<file path="src/rtl/fetch_stage.sv">
// Instruction-fetch stage: owns the PC, fills IF/ID, handles stall/flush and
// parks in FAULT on a misaligned redirect. Optional counters: FETCH_PERF_CNT_EN.
module fetch_stage #(
    parameter logic [63:0] RESET_PC = 64'h0,
    parameter logic [31:0] NOP_INSN = 32'h00000013
) (
    input  logic        clk,
    input  logic        reset_n,
    input  logic        Stall,
    input  logic        Flush,
    input  logic [63:0] Branch_Target,
    input  logic [31:0] Instruction,
    output logic [63:0] Inst_Address,
    output logic [63:0] IFID_PC,
    output logic [31:0] IFID_Instruction,
    output logic        IFID_Valid,
    output logic        Fetch_Fault
`ifdef FETCH_PERF_CNT_EN
    ,
    output logic [31:0] Fetch_Count,
    output logic [31:0] Flush_Count
`endif
);

    typedef enum logic {S_RUN = 1'b0, S_FAULT = 1'b1} state_t;

    state_t      r_state;
    logic [63:0] r_pc;
    logic [63:0] r_ifid_pc;
    logic [31:0] r_ifid_ins;
    logic        r_ifid_vld;
    logic        r_fault;

    // Memory address comes straight off the PC flop.
    assign Inst_Address     = r_pc;
    assign IFID_PC          = r_ifid_pc;
    assign IFID_Instruction = r_ifid_ins;
    assign IFID_Valid       = r_ifid_vld;
    assign Fetch_Fault      = r_fault;

    always_ff @(posedge clk or negedge reset_n) begin
        if (!reset_n) begin
            r_state    <= S_RUN;
            r_pc       <= RESET_PC;
            r_ifid_pc  <= 64'h0;
            r_ifid_ins <= NOP_INSN;
            r_ifid_vld <= 1'b0;
            r_fault    <= 1'b0;
        end else begin
            case (r_state)
                S_RUN: begin
                    // Redirect outranks a hazard hold in the same cycle.
                    if (Flush) begin
                        r_ifid_pc  <= 64'h0;
                        r_ifid_ins <= NOP_INSN;
                        r_ifid_vld <= 1'b0;
                        if (Branch_Target[1:0] == 2'b00) begin
                            r_pc <= Branch_Target;
                        end else begin
                            r_state <= S_FAULT;
                            r_fault <= 1'b1;
                        end
                    end else if (!Stall) begin
                        r_ifid_pc  <= r_pc;
                        r_ifid_ins <= Instruction;
                        r_ifid_vld <= 1'b1;
                        r_pc       <= r_pc + 64'd4;
                    end
                end
                S_FAULT: begin
                    r_ifid_pc  <= 64'h0;
                    r_ifid_ins <= NOP_INSN;
                    r_ifid_vld <= 1'b0;
                    r_fault    <= 1'b1;
                end
            endcase
        end
    end

`ifdef FETCH_PERF_CNT_EN
    logic        w_load;
    logic        w_flush_acc;
    logic [31:0] r_fetch_cnt;
    logic [31:0] r_flush_cnt;

    assign w_load      = (r_state == S_RUN) && !Flush && !Stall;
    assign w_flush_acc = (r_state == S_RUN) && Flush;
    assign Fetch_Count = r_fetch_cnt;
    assign Flush_Count = r_flush_cnt;

    always_ff @(posedge clk or negedge reset_n) begin
        if (!reset_n) begin
            r_fetch_cnt <= 32'h0;
            r_flush_cnt <= 32'h0;
        end else begin
            if (w_load)      r_fetch_cnt <= r_fetch_cnt + 32'd1;
            if (w_flush_acc) r_flush_cnt <= r_flush_cnt + 32'd1;
        end
    end
`endif

endmodule

</file>
<file path="config.mk">
export PLATFORM = ihp-sg13g2
export DESIGN_NAME = fetch_stage
export DESIGN_NICKNAME = d
export VERILOG_FILES = /design/src/rtl/fetch_stage.sv
export SDC_FILE = /design/constraint.sdc
export NUM_CORES = 1
export LEC_CHECK = 0
export BUFFER_PORTS_ARGS = -buffer_cell sg13g2_buf_4
export CAP_MARGIN = 20
export CORE_MARGIN = 22
export CORE_UTILIZATION = 25
export DETAILED_ROUTE_END_ITERATION = 16
export PLACE_DENSITY = 0.44
export REMOVE_ABC_BUFFERS = 1
export SLEW_MARGIN = 10
export SYNTH_ARGS = -nofsm -noshare
export SYNTH_HDL_FRONTEND = slang
export SYNTH_SLANG_ARGS = --single-unit
</file>
<file path="constraint.sdc">
create_clock -name clk -period 2.9 [get_ports clk]
set_input_delay 0.29 -clock clk [delete_from_list [all_inputs] [get_ports clk]]
set_output_delay 0.29 -clock clk [all_outputs]
set_load 0.005 [all_outputs]
</file>
==> impl_metrics.toml <==
[run_status]
status = "finished with violations"
violations = "fanout limit"

[synth]
synthTopCellsByArea = "dfrbpq_1 56%, a22oi_1 7.9%, o21ai_1 4.7%"
ys_seq_elements = 163
ys_seq_area_frac = 0.556
netlist_area_um2 = 14400
syn-instance-count = 869
synth.distinct_cells = 31
synth_area_per_cell_um2 = 16.5
yosysTopAreaCellShare = 0.556
yosysTopAreaCell = "dfrbpq_1"
yosys_warnings = 1

[floorplanning]
die_x_um = 284
coreArea_um2 = 57000
rows = 63
start_util = 0.252
dieHeight_um = 284
io-pin-count = 262
dieArea_um2 = 80500
nWellTaps = 0

[final_layout]
nFillCells = 3733
final_cell_mix = "261 x buf_4, 163 x dfrbpq_1, 122 x inv_1, 108 x buf_1, 104 x a22oi_1"
final_common_cell = "buf_4"
drive_gt1_frac = 0.261
nets = 1313
syn2layout_area_growth_pct = 38.0
diodes = 0
final_core_util = 0.347

[placement]
place.gp.congestion = 0.572
pre_cts_slack_ns = 0.787
portBuffers = 261
post-dp-hpwl_um = 36300

[timing]
setup_slack_ns = 0.779
drv_fanout = 1
fmax_mhz = 471
drv_slew = 0
finalCritPeriodShare = 0.731
rsz0062_at_grt = "no"
setup_violations = 0
finalHoldViolCount = 0
max_slew_margin = 0.796
period_needed_ns = 2.12
tightestPinTransition_ns = 0.512
fin_skew_ns = 0.0254

[route]
antenna_left = 0
vias = 7493
wl_metal2_um = 23400
via_per_inst = 6.17
drc = 0
wl_um = 45700
route.metal4.wl_um = 427
first_pass_iters = 4
wl_per_cell_um = 37.6
drt_iter0_drc = 317
wl_metal3_um = 21800

[cts]
clkTransAtPathRegs_ns = 0.03
clock-root-buffer = "buf_8"
cts_setup_buffers = 0
h-tree-depth = 5
numCtsBuffers = 49
cts_tree = "done"
cts_hold_buf = 0
cts_buffer_depth = 3
clk_latency_ns = 0.39
numClockSinks = 163
post_cts_resized = 0

[critical_path]
reg2reg_slack_ns = 0.78
path_cells = "nand4_1 -> nor3_2 -> nand3_1 -> nor3_1 -> a21oi_1 -> a221oi_1"
crit_slowest_cell = "nand3_1"
worstPathRequired_ns = 3.12
worstSetupPathType = "reg2reg"
cpPeakStageDelay_ns = 0.49
reg2regPathDepth = 6
cp_max_fo = 8
worstPathArrival_ns = 2.35
crit_end = "Inst_Address[62]$_DFFE_PN0P_"
crit_start = "Inst_Address[7]$_DFFE_PN0P_"
r2r_end = "Inst_Address[62]$_DFFE_PN0P_"
rr_startpoint = "Inst_Address[7]$_DFFE_PN0P_"
cp-end-kind = "flop"
critPathLaunchType = "flop"

[min_path]
hold_path.class = "in2reg"
hold_depth = 2

[pwr]
p_leak_uw = 2.45
power.total_uw = 6040
powerDensity_nw_per_um2 = 305
ir_worst_vdd_v = 0.00460

[grt]
antenna_found_initial = 0
grt_use_total = 0.0737
grt_pass1_wl_um = 66100
grt_pass1_vias = 8236
grt_overflow = 0
grt_max_degree = 17

[job]
cap_violations = 0
critical path, delay by kind of cell (launching register included):
family / cells / cell delay, ns
AO/OA/AOI/OAI: 2 / 0.26
flip-flops: 1 / 0.26
AND/OR/NAND/NOR: 4 / 1.47
cell type report:
type / count / area, µm² / area share
inverter: 119 / 648 / 0.0327
clock inverter: 3 / 16.3 / 0.000824
timing repair buffer: 371 / 4600 / 0.232
clock buffer: 49 / 1500 / 0.0759
multi-input combinational: 509 / 5060 / 0.255
sequential: 163 / 7990 / 0.403
per-stage QoR:
stage / cells / TNS, ns / instance area, µm² / hold WS, ns
after floorplan: 791 / -141.62 / 13700 / 0.263
after detailed placement: 1160 / 0 / 18300 / 0.277
final: 1214 / 0 / 19800 / 0.0654
after CTS: 1212 / 0 / 19800 / 0.0467
after global placement: 1160 / 0 / 18300 / 0.276
after global routing: 1214 / 0 / 19800 / 0.00358
how the worst min path moves through the flow:
stage	start	to	slack, ns
3_5_place_dp	IFID_Instruction[4]$_DFFE_PN1P_	IFID_Instruction[4]$_DFFE_PN1P_	0.28
4_1_cts	Instruction[4]	IFID_Instruction[4]$_DFFE_PN1P_	0.05
2_1_floorplan	IFID_Instruction[0]$_DFFE_PN1P_	IFID_Instruction[0]$_DFFE_PN1P_	0.26
3_3_place_gp	IFID_Instruction[1]$_DFFE_PN1P_	IFID_Instruction[1]$_DFFE_PN1P_	0.28
6_report	Instruction[1]	IFID_Instruction[1]$_DFFE_PN1P_	0.07
5_1_grt	Branch_Target[47]	Inst_Address[47]$_DFFE_PN0P_	0.004
flip-flops by register name, indices dropped and copies added (netlist names):
name / cells
IFID_Instruction: 32
Fetch_Fault: 1
r_state: 1
IFID_PC: 64
IFID_Valid: 1
Inst_Address: 64
cells in the mapped netlist:
cell,instances
a22oi_1,104
buf_1,62
nor4_2,2
and4_1,10
a21oi_1,40
and3_1,5
or4_1,4
inv_1,119
nand3b_1,8
nor2b_1,5
dfrbpq_1,163
nor2_1,60
a21o_1,6
buf_2,9
nand2b_1,11
or3_1,5
mux2_1,5
and4_2,1
and2_1,11
nand4_1,25
nor3_1,25
o21ai_1,75
nor4_1,13
nor3_2,3
nor2_2,1
buf_4,3
nand2_1,33
or2_1,9
nand3_1,32
a221oi_1,16
buf_8,4
metal layers:
metal   vias up  GRT usage  part of all wire
Metal3       71      0.128              0.48
Metal4        2   0.000963            0.0094
Metal5        -          0           0.00048
Metal1     3871          -                 -
Metal2     3549      0.170              0.51
where the power goes:
group,internal [µW],switching (µW)
Combinational,199,161
Clock,1640,810
Sequential,3130,93.0
Total,4970,1060
kinds of logic after synthesis:
| family | Yosys count | synth area share |
|---|---|---|
| simple gates | 263 | 0.173 |
| buf+inv | 197 | 0.0917 |
| mux | 5 | 0.00632 |
| compound gates | 241 | 0.173 |
| flops | 163 | 0.556 |
No activity file was read; power rests on OpenSTA's default activity.
